Note: the PDK is modified. The flow below ran on ASAP7 with modified .lib files, in which the cells' delays, pin capacitances and power were randomly rescaled. The results are therefore not those of the original ASAP7. The other PDK files (.lef, .gds, wire RC) are unchanged.

$ cat config.mk
export PLATFORM = asap7
export DESIGN_NAME = matrix_driver
export DESIGN_NICKNAME = d
export VERILOG_FILES = /design/src/rtl/matrix_driver.sv
export SDC_FILE = /design/constraint.sdc
export NUM_CORES = 1
export LEC_CHECK = 0
export BUFFER_PORTS_ARGS = -buffer_cell BUFx2_ASAP7_75t_R
export CAP_MARGIN = 20
export CORE_MARGIN = 2.5
export CORE_UTILIZATION = 55
export CORNER = WC
export DETAILED_ROUTE_END_ITERATION = 8
export GPL_ROUTABILITY_DRIVEN = 0
export PLACE_DENSITY = 0.87
export SYNTH_ARGS = -nofsm -noshare
export SYNTH_HDL_FRONTEND = slang
export SYNTH_SLANG_ARGS = --single-unit
export TNS_END_PERCENT = 20
export WC_NLDM_LIB_FILES = /design/modified/asap7sc7p5t_AO_RVT_SS_nldm_211120.lib /design/modified/asap7sc7p5t_INVBUF_RVT_SS_nldm_220122.lib /design/modified/asap7sc7p5t_OA_RVT_SS_nldm_211120.lib /design/modified/asap7sc7p5t_SIMPLE_RVT_SS_nldm_211120.lib /design/modified/asap7sc7p5t_SEQ_RVT_SS_nldm_220123.lib
$ cat constraint.sdc
# times in ps, capacitances in fF
create_clock -name clk_i -period 2560 [get_ports clk_i]
set_clock_uncertainty 5 [all_clocks]
set_input_delay 128 -clock clk_i [delete_from_list [all_inputs] [get_ports clk_i]]
set_output_delay 128 -clock clk_i [all_outputs]
set_load 2 [all_outputs]
$ cat src/rtl/matrix_driver.sv
// matrix_driver: captures a parallel matrix and streams it word by word over a valid/ready handshake
module matrix_driver #(
  parameter int MATRIX_SIZE = 16
) (
  input  logic        clk_i,
  input  logic        rst_i,
  input  logic [15:0] sequence_i [MATRIX_SIZE],
  input  logic        sequence_valid_i,
  output logic        sequence_send_o,
  output logic [15:0] m_data_o,
  output logic        m_valid_o,
  input  logic        m_ready_i,
  output logic        m_last_o,
  output logic        m_id_o,
  output logic        busy_o,
  output logic        drop_o,
  output logic [7:0]  matrix_cnt_o
);
  localparam int IW = $clog2(MATRIX_SIZE);
  typedef enum logic [1:0] {IDLE, STREAM, DONE} state_t;
  state_t state;
  logic [IW-1:0] idx;
  logic [IW-1:0] idx_n;
  logic [15:0] mbuf [MATRIX_SIZE];
  logic last_word;
  assign idx_n = idx + 1'b1;
  assign last_word = idx == IW'(MATRIX_SIZE - 1);
  assign busy_o = state != IDLE;
  // capture on valid in IDLE, present one registered word per handshake, pulse send in DONE
  always_ff @(posedge clk_i or posedge rst_i) begin
    if (rst_i) begin
      state <= IDLE;
      idx <= '0;
      for (int i = 0; i < MATRIX_SIZE; i++) mbuf[i] <= '0;
      m_valid_o <= 1'b0;
      m_last_o <= 1'b0;
      m_data_o <= '0;
      sequence_send_o <= 1'b0;
      m_id_o <= 1'b0;
      drop_o <= 1'b0;
      matrix_cnt_o <= '0;
    end else begin
      if (sequence_valid_i && state != IDLE) drop_o <= 1'b1;
      case (state)
        IDLE: if (sequence_valid_i) begin
          mbuf <= sequence_i;
          idx <= '0;
          m_valid_o <= 1'b1;
          m_data_o <= sequence_i[0];
          m_last_o <= 1'b0;
          state <= STREAM;
        end
        STREAM: if (m_ready_i) begin
          if (last_word) begin
            m_valid_o <= 1'b0;
            m_data_o <= '0;
            m_last_o <= 1'b0;
            sequence_send_o <= 1'b1;
            state <= DONE;
          end else begin
            idx <= idx_n;
            m_data_o <= mbuf[idx_n];
            m_last_o <= idx_n == IW'(MATRIX_SIZE - 1);
          end
        end
        DONE: begin
          sequence_send_o <= 1'b0;
          m_id_o <= ~m_id_o;
          matrix_cnt_o <= matrix_cnt_o + 8'd1;
          state <= IDLE;
        end
        default: state <= IDLE;
      endcase
    end
  end
endmodule

$ cat asap7_excerpts/config.mk
# Excerpt of asap7/config.mk
# A value set with ?= is a default, which the design's own settings replace.
export DONT_USE_CELLS          = *x1p*_ASAP7* *xp*_ASAP7*
export DONT_USE_CELLS          += SDF* ICG*
export PLACE_DENSITY ?= 0.60
export MIN_ROUTING_LAYER       ?= M2
export MIN_CLK_ROUTING_LAYER   ?= M4
export MAX_ROUTING_LAYER       ?= M7
$ cat asap7_excerpts/tech.lef
# Excerpt of asap7/lef/asap7_tech_1x_201209.lef
LAYER M1
  TYPE ROUTING ;
  DIRECTION VERTICAL ;
  PITCH 0.036 ;
  WIDTH 0.018 ;
END M1
LAYER M2
  TYPE ROUTING ;
  DIRECTION HORIZONTAL ;
  WIDTH 0.018 ;
  PITCH 0.045 0.036 ;
END M2
LAYER M3
  TYPE ROUTING ;
  DIRECTION VERTICAL ;
  PITCH 0.036 ;
  WIDTH 0.018 ;
END M3
LAYER M4
  TYPE ROUTING ;
  DIRECTION HORIZONTAL ;
  PITCH 0.048 ;
  WIDTH 0.024 ;
END M4
LAYER M5
  TYPE ROUTING ;
  DIRECTION VERTICAL ;
  PITCH 0.048 ;
  WIDTH 0.024 ;
END M5
LAYER M6
  TYPE ROUTING ;
  DIRECTION HORIZONTAL ;
  PITCH 0.064 ;
  WIDTH 0.032 ;
END M6
LAYER M7
  TYPE ROUTING ;
  DIRECTION VERTICAL ;
  PITCH 0.064 ;
  WIDTH 0.032 ;
  TYPE ROUTING ;
  DIRECTION VERTICAL ;
END M7
# Excerpt of asap7/lef/asap7sc7p5t_28_R_1x_220121a.lef
SITE asap7sc7p5t
  CLASS CORE ;
  SIZE 0.054 BY 0.270 ;
END asap7sc7p5t
$ cat asap7_excerpts/setRC.tcl
# Excerpt of asap7/setRC.tcl
# kohm/um and fF/um, for estimates until the routed wires are extracted.
set_layer_rc -layer M2 -resistance 4.62311E-02 -capacitance 1.84542E-01
set_layer_rc -layer M3 -resistance 3.63251E-02 -capacitance 1.53955E-01
set_layer_rc -layer M4 -resistance 2.03083E-02 -capacitance 1.89434E-01
set_layer_rc -layer M5 -resistance 1.93005E-02 -capacitance 1.71593E-01
set_layer_rc -layer M6 -resistance 1.18619E-02 -capacitance 1.76146E-01
set_layer_rc -layer M7 -resistance 1.25311E-02 -capacitance 1.47030E-01
set_wire_rc -signal -resistance 3.23151E-02 -capacitance 1.73323E-01
set_wire_rc -clock -resistance 5.13971E-02 -capacitance 1.44549E-01
$ cat asap7_excerpts/modified/cells.lib
/* modified .lib (not the original values) */
/* An excerpt, not the whole library; the values are the modified ones that the flow read. It holds,
   for a selection of cell families, the type with the most total area after synthesis. Some cells
   of the worst setup path after synthesis are included. Some of that path's arcs have their delay
   table, with only the index points near the path's slews and loads. Where several tables fit an
   arc's edges, the slowest sets its delay; tables that set no delay on this path are left out. The
   other tables are samples, cut to their first index points. Units and nominal conditions, the same
   in each file, are given once. Everything else is left out. */
/* /design/modified/asap7sc7p5t_AO_RVT_SS_nldm_211120.lib (modified) */
library (asap7sc7p5t_AO_RVT_SS_nldm_211120) {
  delay_model : table_lookup;
  capacitive_load_unit (1,ff);
  leakage_power_unit : "1pW";
  time_unit : "1ps";
  voltage_unit : "1V";
  input_threshold_pct_fall : 50;
  input_threshold_pct_rise : 50;
  nom_voltage : 0.63;
  output_threshold_pct_fall : 50;
  output_threshold_pct_rise : 50;
  slew_lower_threshold_pct_fall : 10;
  slew_lower_threshold_pct_rise : 10;
  slew_upper_threshold_pct_fall : 90;
  slew_upper_threshold_pct_rise : 90;
  lu_table_template (delay_template_7x7_x1) {
    variable_1 : input_net_transition;
    variable_2 : total_output_net_capacitance;
  }
  cell (AO21x1_ASAP7_75t_R) {
    area : 0.08748;
    leakage_power () {
      value : 1053.08;
    }
    pin (Y) {
      direction : output;
      function : "(A1 * A2) + (B)";
      timing () {
        related_pin : "A1";
        timing_sense : positive_unate;
        timing_type : combinational;
        cell_fall (delay_template_7x7_x1) {
          index_1 ("10, 20, 40, 80");
          index_2 ("0.72, 1.44");
          values ( \
            "27.0118, 31.0754", \
            "29.5375, 33.5524", \
            "34.7468, 38.7869", \
            "42.461, 46.6839" \
          );
        }
      }
    }
    pin (A1) {
      direction : input;
      capacitance : 0.411605;
    }
    pin (A2) {
      direction : input;
      capacitance : 0.422602;
    }
    pin (B) {
      direction : input;
      capacitance : 0.423313;
    }
  }
}
/* /design/modified/asap7sc7p5t_INVBUF_RVT_SS_nldm_220122.lib (modified) */
library (asap7sc7p5t_INVBUF_RVT_SS_nldm_211120) {
  lu_table_template (delay_template_7x7_x1) {
    variable_1 : input_net_transition;
    variable_2 : total_output_net_capacitance;
  }
  cell (BUFx2_ASAP7_75t_R) {
    area : 0.0729;
    leakage_power () {
      value : 1169.26;
    }
    pin (Y) {
      direction : output;
      function : "A";
    }
    pin (A) {
      direction : input;
      capacitance : 0.38494;
    }
  }
  cell (BUFx3_ASAP7_75t_R) {
    area : 0.08748;
    pin (Y) {
      direction : output;
      function : "A";
      timing () {
        related_pin : "A";
        timing_sense : positive_unate;
        timing_type : combinational;
        cell_rise (delay_template_7x7_x1) {
          index_1 ("10, 20");
          index_2 ("1.44, 2.88");
          values ( \
            "18.0063, 20.9006", \
            "20.9002, 23.7754" \
          );
        }
      }
    }
    pin (A) {
      direction : input;
      capacitance : 0.446657;
    }
  }
  cell (BUFx6f_ASAP7_75t_R) {
    area : 0.1458;
    pin (Y) {
      direction : output;
      function : "A";
      timing () {
        related_pin : "A";
        timing_sense : positive_unate;
        timing_type : combinational;
        cell_fall (delay_template_7x7_x1) {
          index_1 ("5, 10, 20, 40, 80");
          index_2 ("2.88, 5.76");
          values ( \
            "18.0447, 20.6488", \
            "19.5003, 22.0552", \
            "22.1823, 24.7882", \
            "27.4804, 30.1041", \
            "35.2819, 38.1029" \
          );
        }
      }
    }
    pin (A) {
      direction : input;
      capacitance : 0.850622;
    }
  }
  cell (INVx1_ASAP7_75t_R) {
    area : 0.04374;
    leakage_power () {
      value : 466.724;
    }
    pin (Y) {
      direction : output;
      function : "!A";
      timing () {
        related_pin : "A";
        timing_sense : negative_unate;
        timing_type : combinational;
        cell_rise (delay_template_7x7_x1) {
          index_1 ("5, 10");
          index_2 ("0.72, 1.44, 2.88");
          values ( \
            "7.7501, 11.4062, 18.6254", \
            "9.13029, 12.8116, 20.0391" \
          );
        }
      }
    }
    pin (A) {
      direction : input;
      capacitance : 0.54404;
    }
  }
}
/* /design/modified/asap7sc7p5t_OA_RVT_SS_nldm_211120.lib (modified) */
library (asap7sc7p5t_OA_RVT_SS_nldm_211120) {
  lu_table_template (delay_template_7x7_x1) {
    variable_1 : input_net_transition;
    variable_2 : total_output_net_capacitance;
  }
  power_lut_template (power_template_7x7_x1) {
    variable_1 : input_transition_time;
    variable_2 : total_output_net_capacitance;
  }
  cell (OA211x2_ASAP7_75t_R) {
    area : 0.11664;
    pin (Y) {
      direction : output;
      function : "(A1 * B * C) + (A2 * B * C)";
      timing () {
        related_pin : "C";
        timing_sense : positive_unate;
        timing_type : combinational;
        when : "(A1 * A2 * B)";
        cell_fall (delay_template_7x7_x1) {
          index_1 ("10, 20");
          index_2 ("1.44, 2.88");
          values ( \
            "64.8537, 72.0148", \
            "68.6916, 75.8646" \
          );
        }
      }
    }
    pin (A1) {
      direction : input;
      capacitance : 0.49777;
    }
    pin (A2) {
      direction : input;
      capacitance : 0.529543;
    }
    pin (B) {
      direction : input;
      capacitance : 0.401436;
    }
    pin (C) {
      direction : input;
      capacitance : 0.412672;
    }
  }
  cell (OA21x2_ASAP7_75t_R) {
    area : 0.10206;
    leakage_power () {
      value : 1497.41;
    }
    pin (Y) {
      direction : output;
      function : "(A1 * B) + (A2 * B)";
      internal_power () {
        related_pin : "B";
        when : "(!A1 * A2)";
        rise_power (power_template_7x7_x1) {
          index_1 ("5, 10, 20");
          index_2 ("1.44, 2.88");
          values ( \
            "0.167938, 0.175315", \
            "0.165588, 0.172706", \
            "0.161619, 0.168065" \
          );
        }
      }
    }
    pin (A1) {
      direction : input;
      capacitance : 0.564306;
    }
    pin (A2) {
      direction : input;
      capacitance : 0.597216;
    }
    pin (B) {
      direction : input;
      capacitance : 0.584769;
    }
  }
}
/* /design/modified/asap7sc7p5t_SIMPLE_RVT_SS_nldm_211120.lib (modified) */
library (asap7sc7p5t_SIMPLE_RVT_SS_nldm_211120) {
  lu_table_template (delay_template_7x7_x1) {
    variable_1 : input_net_transition;
    variable_2 : total_output_net_capacitance;
  }
  power_lut_template (power_template_7x7_x1) {
    variable_1 : input_transition_time;
    variable_2 : total_output_net_capacitance;
  }
  cell (AND2x2_ASAP7_75t_R) {
    area : 0.08748;
    leakage_power () {
      value : 1400.25;
    }
    pin (Y) {
      direction : output;
      function : "(A * B)";
    }
    pin (A) {
      direction : input;
      capacitance : 0.349047;
    }
    pin (B) {
      direction : input;
      capacitance : 0.382503;
    }
  }
  cell (AND2x4_ASAP7_75t_R) {
    area : 0.1458;
    pin (Y) {
      direction : output;
      function : "(A * B)";
      timing () {
        related_pin : "A";
        timing_sense : positive_unate;
        timing_type : combinational;
        cell_fall (delay_template_7x7_x1) {
          index_1 ("40, 80");
          index_2 ("2.88, 5.76");
          values ( \
            "40.3427, 44.8736", \
            "51.875, 56.6561" \
          );
        }
      }
    }
    pin (A) {
      direction : input;
      capacitance : 0.743194;
    }
    pin (B) {
      direction : input;
      capacitance : 0.713601;
    }
  }
  cell (NAND2x1_ASAP7_75t_R) {
    area : 0.08748;
    leakage_power () {
      value : 1142.29;
    }
    pin (Y) {
      direction : output;
      function : "(!A) + (!B)";
      timing () {
        related_pin : "A";
        timing_sense : negative_unate;
        timing_type : combinational;
        cell_rise (delay_template_7x7_x1) {
          index_1 ("5, 10");
          index_2 ("0.72, 1.44");
          values ( \
            "11.6241, 15.3099", \
            "12.9009, 16.6184" \
          );
        }
      }
      internal_power () {
        related_pin : "B";
        rise_power (power_template_7x7_x1) {
          index_1 ("5, 10, 20");
          index_2 ("0.72, 1.44");
          values ( \
            "0.119222, 0.122951", \
            "0.114326, 0.118995", \
            "0.110523, 0.113042" \
          );
        }
      }
    }
    pin (A) {
      direction : input;
      capacitance : 0.776915;
    }
    pin (B) {
      direction : input;
      capacitance : 0.776533;
    }
  }
  cell (NOR2x1_ASAP7_75t_R) {
    area : 0.08748;
    leakage_power () {
      value : 811.518;
    }
    pin (Y) {
      direction : output;
      function : "(!A * !B)";
      timing () {
        related_pin : "A";
        timing_sense : negative_unate;
        timing_type : combinational;
        cell_rise (delay_template_7x7_x1) {
          index_1 ("5, 10");
          index_2 ("0.72, 1.44");
          values ( \
            "10.0402, 13.3883", \
            "11.2153, 14.5882" \
          );
        }
      }
    }
    pin (A) {
      direction : input;
      capacitance : 0.742762;
    }
    pin (B) {
      direction : input;
      capacitance : 0.754967;
    }
  }
  cell (OR2x2_ASAP7_75t_R) {
    area : 0.08748;
    leakage_power () {
      value : 1124.92;
    }
    pin (Y) {
      direction : output;
      function : "(A) + (B)";
    }
    pin (A) {
      direction : input;
      capacitance : 0.406809;
    }
    pin (B) {
      direction : input;
      capacitance : 0.418666;
    }
  }
  cell (OR3x2_ASAP7_75t_R) {
    area : 0.10206;
    pin (Y) {
      direction : output;
      function : "(A) + (B) + (C)";
      timing () {
        related_pin : "C";
        timing_sense : positive_unate;
        timing_type : combinational;
        cell_fall (delay_template_7x7_x1) {
          index_1 ("10, 20");
          index_2 ("1.44, 2.88, 5.76");
          values ( \
            "69.2929, 77.3416, 89.9884", \
            "71.76, 79.7627, 92.4825" \
          );
        }
      }
    }
    pin (A) {
      direction : input;
      capacitance : 0.472776;
    }
    pin (B) {
      direction : input;
      capacitance : 0.437534;
    }
    pin (C) {
      direction : input;
      capacitance : 0.462935;
    }
  }
  cell (TIEHIx1_ASAP7_75t_R) {
    area : 0.04374;
    leakage_power () {
      value : 0.767394;
    }
    pin (H) {
      direction : output;
      function : "1";
    }
  }
  cell (XNOR2x2_ASAP7_75t_R) {
    area : 0.16038;
    leakage_power () {
      value : 2263.17;
    }
    pin (Y) {
      direction : output;
      function : "(A * B) + (!A * !B)";
      timing () {
        related_pin : "A";
        timing_sense : positive_unate;
        timing_type : combinational;
        when : "B";
        cell_rise (delay_template_7x7_x1) {
          index_1 ("5, 10");
          index_2 ("1.44, 2.88");
          values ( \
            "31.9036, 37.7915", \
            "33.2277, 39.1176" \
          );
        }
      }
    }
    pin (A) {
      direction : input;
      capacitance : 0.902191;
    }
    pin (B) {
      direction : input;
      capacitance : 0.858791;
    }
  }
}
/* /design/modified/asap7sc7p5t_SEQ_RVT_SS_nldm_220123.lib (modified) */
library (asap7sc7p5t_SEQ_RVT_SS_nldm_220123) {
  lu_table_template (delay_template_7x7) {
    variable_1 : input_net_transition;
    variable_2 : total_output_net_capacitance;
  }
  power_lut_template (passive_power_template_7x1) {
    variable_1 : input_transition_time;
  }
  cell (DFFASRHQNx1_ASAP7_75t_R) {
    area : 0.37908;
    leakage_power () {
      value : 3603.95;
    }
    pin (QN) {
      direction : output;
      function : "IQN";
      timing () {
        related_pin : "CLK";
        timing_sense : non_unate;
        timing_type : rising_edge;
        cell_fall (delay_template_7x7) {
          index_1 ("5, 10");
          index_2 ("0.72, 1.44");
          values ( \
            "67.4901, 75.3467", \
            "69.029, 76.9033" \
          );
        }
      }
    }
    pin (CLK) {
      direction : input;
      capacitance : 0.403603;
      internal_power () {
        when : "(!D * !RESETN * !SETN * !QN)";
        rise_power (passive_power_template_7x1) {
          index_1 ("5, 10, 20");
          values ( \
            "0.2059, 0.204375, 0.20196" \
          );
        }
      }
    }
    pin (D) {
      direction : input;
      capacitance : 0.490864;
    }
    pin (RESETN) {
      direction : input;
      capacitance : 0.654743;
    }
    pin (SETN) {
      direction : input;
      capacitance : 0.954561;
    }
    ff (IQN,IQNN) {
      clear : "!SETN";
      clocked_on : "CLK";
      next_state : "!D";
      preset : "!RESETN";
    }
  }
}
The following results are with the modified .lib, not the original.
Word-level counts from Yosys, hierarchy flattened
Cells that the tools add are included.
{"block": "word_totals", "reg_bits": 291, "inputBits": 260, "word_cells": 75, "out_inout_bits": 30}
{"block": "op_classes", "n_mux": 26, "n_reduce_logical": 11, "n_eq_ne": 8, "bitwise_logic": 2, "magnitude_cmp": 1, "addsub": 2}
{"operator": "two-way mux 16 bit", "n": 5}
{"operator": "binary-select mux 16 bit (select 4 bit)", "n": 1}
{"operator": "one-hot mux 16 bit (2 select lines)", "n": 1}
{"operator": "two-way mux 4 bit", "n": 3}
{"operator": "AND reduction 3 bit", "n": 3}
{"operator": "adder 8 x 1 -> 8 bit (second input constant)", "n": 1}
{"operator": "== test 4 bit (second input constant)", "n": 2}
{"operator": "two-way mux 1 bit", "n": 8}
{"operator": "!= test 2 bit (second input constant)", "n": 4}
{"operator": "one-hot mux 4 bit (2 select lines)", "n": 1}
{"operator": "AND reduction 4 bit", "n": 2}
{"operator": "two-way mux 2 bit", "n": 3}
{"operator": "one-hot mux 1 bit (2 select lines)", "n": 3}
{"operator": "nonzero test 2 bit", "n": 3}
{"operator": ">= comparator 5 bit (second input constant)", "n": 1}
{"operator": "inverter 4 -> 5 bit", "n": 1}
{"operator": "adder 4 x 1 -> 4 bit (second input constant)", "n": 1}
{"operator": "one-hot mux 2 bit (2 select lines)", "n": 1}
{"operator": "== test 2 x 1 -> 1 bit (second input constant)", "n": 1}
{"operator": "== test 2 bit (second input constant)", "n": 1}
{"operator": "zero test 2 bit", "n": 1}
{"operator": "AND reduction 2 bit", "n": 1}
{"operator": "logical AND 1 bit", "n": 1}
{"operator": "inverter 1 bit", "n": 1}

Depth between registers and ports, before layout
{"block": "logic_depth", "word_depth": 8, "mapped_depth": 10, "depth_no_buf": 6}

Least setup slack after synthesis
No wires, ideal clock.
{"block": "synth_timing", "path_type": "register to register", "start": "register idx[2]", "end": "register m_data_o[1]", "path_stages_with_launch": 10, "slack_ps": 2126.8, "setup_time_ps": 27.1, "path_buffers": 3, "synth_period_minus_slack_ps": 433.2, "t_required_ps": 2527.9, "arrival_ps": 401.1, "cell_sequence": "DFFASRHQNx1 BUFx6f OR3x2 AND2x4 BUFx6f OA211x2 AO21x1 OAI22x1 AO221x1 BUFx3"}
{"block": "synth_between", "elab_chain_len": 8, "elab_cells_between_ends": 9, "classes_between": "1 x add/sub; 1 x eq/ne; 6 x mux; 1 x bitwise"}
{"element": "start: declaration", "line_no": "22", "source": "logic [IW-1:0] idx;"}
{"element": "start signal: assignment", "line_no": "61", "source": "idx <= idx_n;"}
{"element": "adder 4 x 1 -> 4 bit", "line_no": "26", "source": "assign idx_n = idx + 1'b1;"}
{"element": "inverter 4 -> 5 bit (implied by the code)", "line_no": "62", "source": "m_data_o <= mbuf[idx_n];"}
{"element": "binary-select mux 16 bit (select 4 bit)", "line_no": "62"}
{"element": "two-way mux 16 bit (implied by the code) (2 in a row)", "line_no": "62"}
{"element": "two-way mux 16 bit *", "line_no": "54", "source": "if (last_word) begin"}
{"element": "two-way mux 16 bit *", "line_no": "53", "source": "STREAM: if (m_ready_i) begin"}
{"element": "one-hot mux 16 bit (2 select lines) *", "line_no": "44", "source": "case (state)"}
{"element": "end signal: assignment", "line_no": "49", "source": "m_data_o <= sequence_i[0];"}
{"element": "end signal: assignment", "line_no": "62"}
{"element": "end: declaration", "line_no": "10", "source": "output logic [15:0] m_data_o,"}
Mark *: on every way between the ends. The rest lies on a longest branch, timed or not. The select of a mux whose other input is x is not followed.
A chain may end at the register's enable or synchronous reset.

Worst setup path after layout
{"block": "layout_timing", "start": "register state[0]", "end": "register mbuf[100] (netlist bit)"}
{"block": "layout_between", "elab_chain_len": 2}
{"element": "start: declaration", "line_no": "21", "source": "state_t state;"}
{"element": "start signal: assignment", "line_no": "32", "source": "state <= IDLE;"}
{"element": "start signal: assignment", "line_no": "51", "source": "state <= STREAM;"}
{"element": "start signal: assignment", "line_no": "59", "source": "state <= DONE;"}
{"element": "zero test 2 bit", "line_no": "44"}
{"element": "AND reduction 2 bit (no source line)"}
{"element": "end signal: assignment", "line_no": "46", "source": "mbuf <= sequence_i;"}
{"element": "end: declaration", "line_no": "24", "source": "logic [15:0] mbuf [MATRIX_SIZE];"}
Every way passes these cells.

The excerpt's cells in the synthesized netlist
{"lib_cell": "DFFASRHQNx1", "n": 289, "total_area_um2": 109.554}
{"lib_cell": "OA21x2", "n": 273, "total_area_um2": 27.862}
{"lib_cell": "NAND2x1", "n": 264, "total_area_um2": 23.095}
{"lib_cell": "BUFx2", "n": 106, "total_area_um2": 7.727}
{"lib_cell": "AO21x1", "n": 55, "total_area_um2": 4.811}
{"lib_cell": "OA211x2", "n": 29, "total_area_um2": 3.383}
{"lib_cell": "AND2x2", "n": 37, "total_area_um2": 3.237}
{"lib_cell": "OR2x2", "n": 34, "total_area_um2": 2.974}
{"lib_cell": "INVx1", "n": 66, "total_area_um2": 2.887}
{"lib_cell": "BUFx3", "n": 15, "total_area_um2": 1.312}
{"lib_cell": "XNOR2x2", "n": 6, "total_area_um2": 0.962}
{"lib_cell": "NOR2x1", "n": 7, "total_area_um2": 0.612}
{"lib_cell": "BUFx6f", "n": 3, "total_area_um2": 0.437}
{"lib_cell": "AND2x4", "n": 1, "total_area_um2": 0.146}
{"lib_cell": "OR3x2", "n": 1, "total_area_um2": 0.102}
{"lib_cell": "TIEHIx1", "n": 1, "total_area_um2": 0.044}
{"lib_cell": "types not in the excerpt (17)", "n": 161, "total_area_um2": 21.578}
{"lib_cell": "all cells", "n": 1348, "total_area_um2": 210.725}

Worst setup path after synthesis, arc by arc
No wires, ideal clock.
{"block": "synth_path_start", "path_type": "register to register", "launch_clock_arrival_ps": 0.0}
{"lib_cell": "DFFASRHQNx1", "arc": "CLK to QN", "edge_in_out": "rise to fall", "input_transition_ps": 0.0, "fanout": 1, "output_load_fF": 0.85, "cell_delay_ps": 67.4, "t_out_ps": 67.4}
{"lib_cell": "BUFx6f", "arc": "A to Y", "edge_in_out": "fall to fall", "input_transition_ps": 30.9, "fanout": 9, "output_load_fF": 5.14, "cell_delay_ps": 27.1, "t_out_ps": 94.5}
{"lib_cell": "OR3x2", "arc": "C to Y", "edge_in_out": "fall to fall", "input_transition_ps": 12.6, "fanout": 7, "output_load_fF": 3.85, "cell_delay_ps": 82.2, "t_out_ps": 176.7}
{"lib_cell": "AND2x4", "arc": "A to Y", "edge_in_out": "fall to fall", "input_transition_ps": 44.6, "fanout": 4, "output_load_fF": 2.11, "cell_delay_ps": 40.4, "t_out_ps": 217.2}
{"lib_cell": "BUFx6f", "arc": "A to Y", "edge_in_out": "fall to fall", "input_transition_ps": 13.5, "fanout": 10, "output_load_fF": 4.00, "cell_delay_ps": 21.4, "t_out_ps": 238.6}
{"lib_cell": "OA211x2", "arc": "C to Y", "edge_in_out": "fall to fall", "input_transition_ps": 10.9, "fanout": 1, "output_load_fF": 0.41, "cell_delay_ps": 60.0, "t_out_ps": 298.6}
{"lib_cell": "AO21x1", "arc": "A1 to Y", "edge_in_out": "fall to fall", "input_transition_ps": 21.9, "fanout": 1, "output_load_fF": 0.99, "cell_delay_ps": 31.5, "t_out_ps": 330.2}
{"lib_cell": "OAI22x1", "arc": "B1 to Y", "edge_in_out": "fall to rise", "input_transition_ps": 15.5, "fanout": 1, "output_load_fF": 0.36, "cell_delay_ps": 20.5, "t_out_ps": 350.7}
{"lib_cell": "AO221x1", "arc": "B2 to Y", "edge_in_out": "rise to rise", "input_transition_ps": 31.5, "fanout": 1, "output_load_fF": 0.45, "cell_delay_ps": 32.8, "t_out_ps": 383.4}
{"lib_cell": "BUFx3", "arc": "A to Y", "edge_in_out": "rise to rise", "input_transition_ps": 15.6, "fanout": 1, "output_load_fF": 0.49, "cell_delay_ps": 17.7, "t_out_ps": 401.1}
{"block": "synth_capture", "arrival_ps": 401.1, "t_required_ps": 2527.9, "slack_ps": 2126.8}

The following results are with the modified .lib, not the original.
==> flow_metrics.tcl <==
set metrics [dict create \
    fmax_ghz 1.41 \
    grt_pass1_vias 13800 \
    clock_latency_ps 104 \
    holdBufCountCts 0 \
    ios 290 \
    synth_ff_type "DFFASRHQNx1" \
    start_util 0.564 \
    track_usage 0.113 \
    dp.final_hpwl_um 4360 \
    status "complete, but fails checks" \
    die-height_um 24.6 \
    drt_iter0_drc 451 \
    final_area_um2 251 \
    io_buffers 289 \
    failed_checks "slew limit" \
    cap_violations 0 \
    grt_max_degree 122 \
    power_mw 0.574 \
    core_region_area_um2 374 \
    clk_pin_slew_ps 15 \
    path_class "flop to flop" \
    fin_cells 2025 \
    rows 71 \
    timing.final.crit_share 0.277 \
    ys_seq_area_frac 0.520 \
    arrival_ps 774 \
    layout-drive-gt1-share 0.427 \
    hold_class "input port to asynchronous set/reset pin" \
    crit_path_max_fanout 102 \
    multi_input_area_um2 88.8 \
    post-route-util 0.673 \
    period_needed_ps 708 \
    syn_area_um2 211 \
    drv_slew 86 \
    die_width_um 24.6 \
    final_nets 2123 \
    syn2layout_area_growth_pct 19.3 \
    firstDrtPassIters 4 \
    fp.dieArea_um2 604 \
    rsz0062_at_grt "no" \
    p_per_area_nw_per_um2 2280 \
    grt.overflow.total 0 \
    finalWirelength_um 5870 \
    cts_sinks 289 \
    viasPerCell 7.60 \
    post_drt_wl_per_cell_um 2.90 \
    end_kind "flop" \
    ctsHtreeMaxLevel 2 \
    ys_ff_latch 289 \
    cts_tree "built" \
    cts_repair_resize_count 0 \
    placed_cell_area_um2 241 \
    ir_worst_vdd_v 0.000769 \
    relSlewSlack -0.156 \
    seqCellArea_um2 110 \
    cts_setup_buffers 0 \
    final-setup-viol-count 0 \
    num_vias 15400 \
    async_reset_ff_frac 1.00 \
    hold_violations 0 \
    cts_buffers 44 \
    setup-tns-final_ps 0 \
    crit_required_ps 2626 \
    fill_cells 1930 \
    drc 0 \
    dp.cells 1959 \
    syn-instance-count 1348 \
    synth_warnings 1 \
    ant_nets 0 \
    avgSynthCellArea_um2 0.156 \
    p_leak_nw 1710 \
    n_antenna_cell 0 \
    clockBufferDepth 3 \
    yosysUniqueCellTypes 33 \
    tightest_slew_ps 370 \
    worstSetupStartpointType "flop" \
    grt_pass1_wl_um 8470 \
    layout_common_cells "289 x DFFASRHQNx1, 289 x TIEHIx1, 289 x BUFx2, 273 x OA21x2, 264 x NAND2x1" \
    root_buffer "BUFx4" \
]
[cell type report]
cell class                 count  area share
clock buffer                  65      0.0397
clock inverter                 1    0.000232
inverter                      66      0.0116
multi-input combinational    868       0.353
sequential                   289       0.436
tap                          142      0.0165
tie                          289      0.0503
timing repair buffer         305      0.0931
[metal layers]
layer  share of wire  up-vias  wire, um  global-route usage
M1                 -     5344         -                   -
M2              0.30     8395      1770               0.238
M3              0.44     1352      2560               0.202
M4              0.17      290      1000              0.0571
M5             0.091        8       534              0.0652
M6           0.00085        0         5                   0
M7                 0        -         0                   0
[critical path, cell delays in order, from the launching register on]
cell	delay (ps)
DFFASRHQNx1	118
AND2x2	53
AO21x1	32
AND2x2	52
NAND2x1	26
BUFx6f	57
BUFx6f	68
BUFx6f	86
OA21x2	71
[state kept, by name, indices dropped and copies added, names as in the netlist]
| name | count |
|---|---|
| m_last_o | 1 |
| matrix_cnt_o | 8 |
| m_valid_o | 1 |
| m_data_o | 16 |
| state | 2 |
| idx | 4 |
| m_id_o | 1 |
| sequence_send_o | 1 |
| mbuf | 254 |
| drop_o | 1 |
[metrics by stage]
step	setup WS, ps	hold WS [ps]
after global routing	1845	38.1
after global placement	1889	68.1
after CTS	1891	43.5
final	1852	43.6
after detailed placement	1888	69.4
after floorplan	1425	65.9
[cell usage after synthesis (6+ instances only)]
master / n / share of area
NAND2x1: 264 / 0.11
NOR2x1: 7 / 0.0029
OAI22x1: 31 / 0.021
INVx1: 66 / 0.014
OA211x2: 29 / 0.016
AO221x1: 15 / 0.010
BUFx2: 106 / 0.037
OR3x1: 18 / 0.0075
AND3x1: 11 / 0.0046
DFFASRHQNx1: 289 / 0.52
AO32x1: 10 / 0.0055
AO21x1: 55 / 0.023
OAI21x1: 12 / 0.0066
BUFx3: 15 / 0.0062
AND2x2: 37 / 0.015
OA222x2: 18 / 0.015
XNOR2x2: 6 / 0.0046
OA22x2: 25 / 0.017
OA21x2: 273 / 0.13
OR2x2: 34 / 0.014
[cells by family after synthesis]
family	Yosys count	share of synthesized area
simple gates	377	0.158
flops	289	0.520
other cells	1	0.000208
compound gates	484	0.258
xor+xnor	7	0.00540
buf+inv	190	0.0587
[final timing paths]
check                                  from              end  slack (ps)  cells after the start
setup reg to reg                   state[0]        mbuf[100]        1852                      8
min in group clk_i         sequence_valid_i           drop_o          49                      2
max in group asynchronous             rst_i  matrix_cnt_o[7]        2287                      4
hold / removal                        rst_i         mbuf[21]          44                      3
setup / recovery                   state[0]        mbuf[100]        1852                      8
hold reg to reg             matrix_cnt_o[7]  matrix_cnt_o[7]          69                      1
[report_power, final]
part | switching, mW | internal [mW] | total [mW]
clock network | 0.0345 | 0.0464 | 0.0810
registers | 0.0322 | 0.176 | 0.209
logic | 0.120 | 0.163 | 0.284
total | 0.186 | 0.386 | 0.574
(Power assumes the default switching activity.)
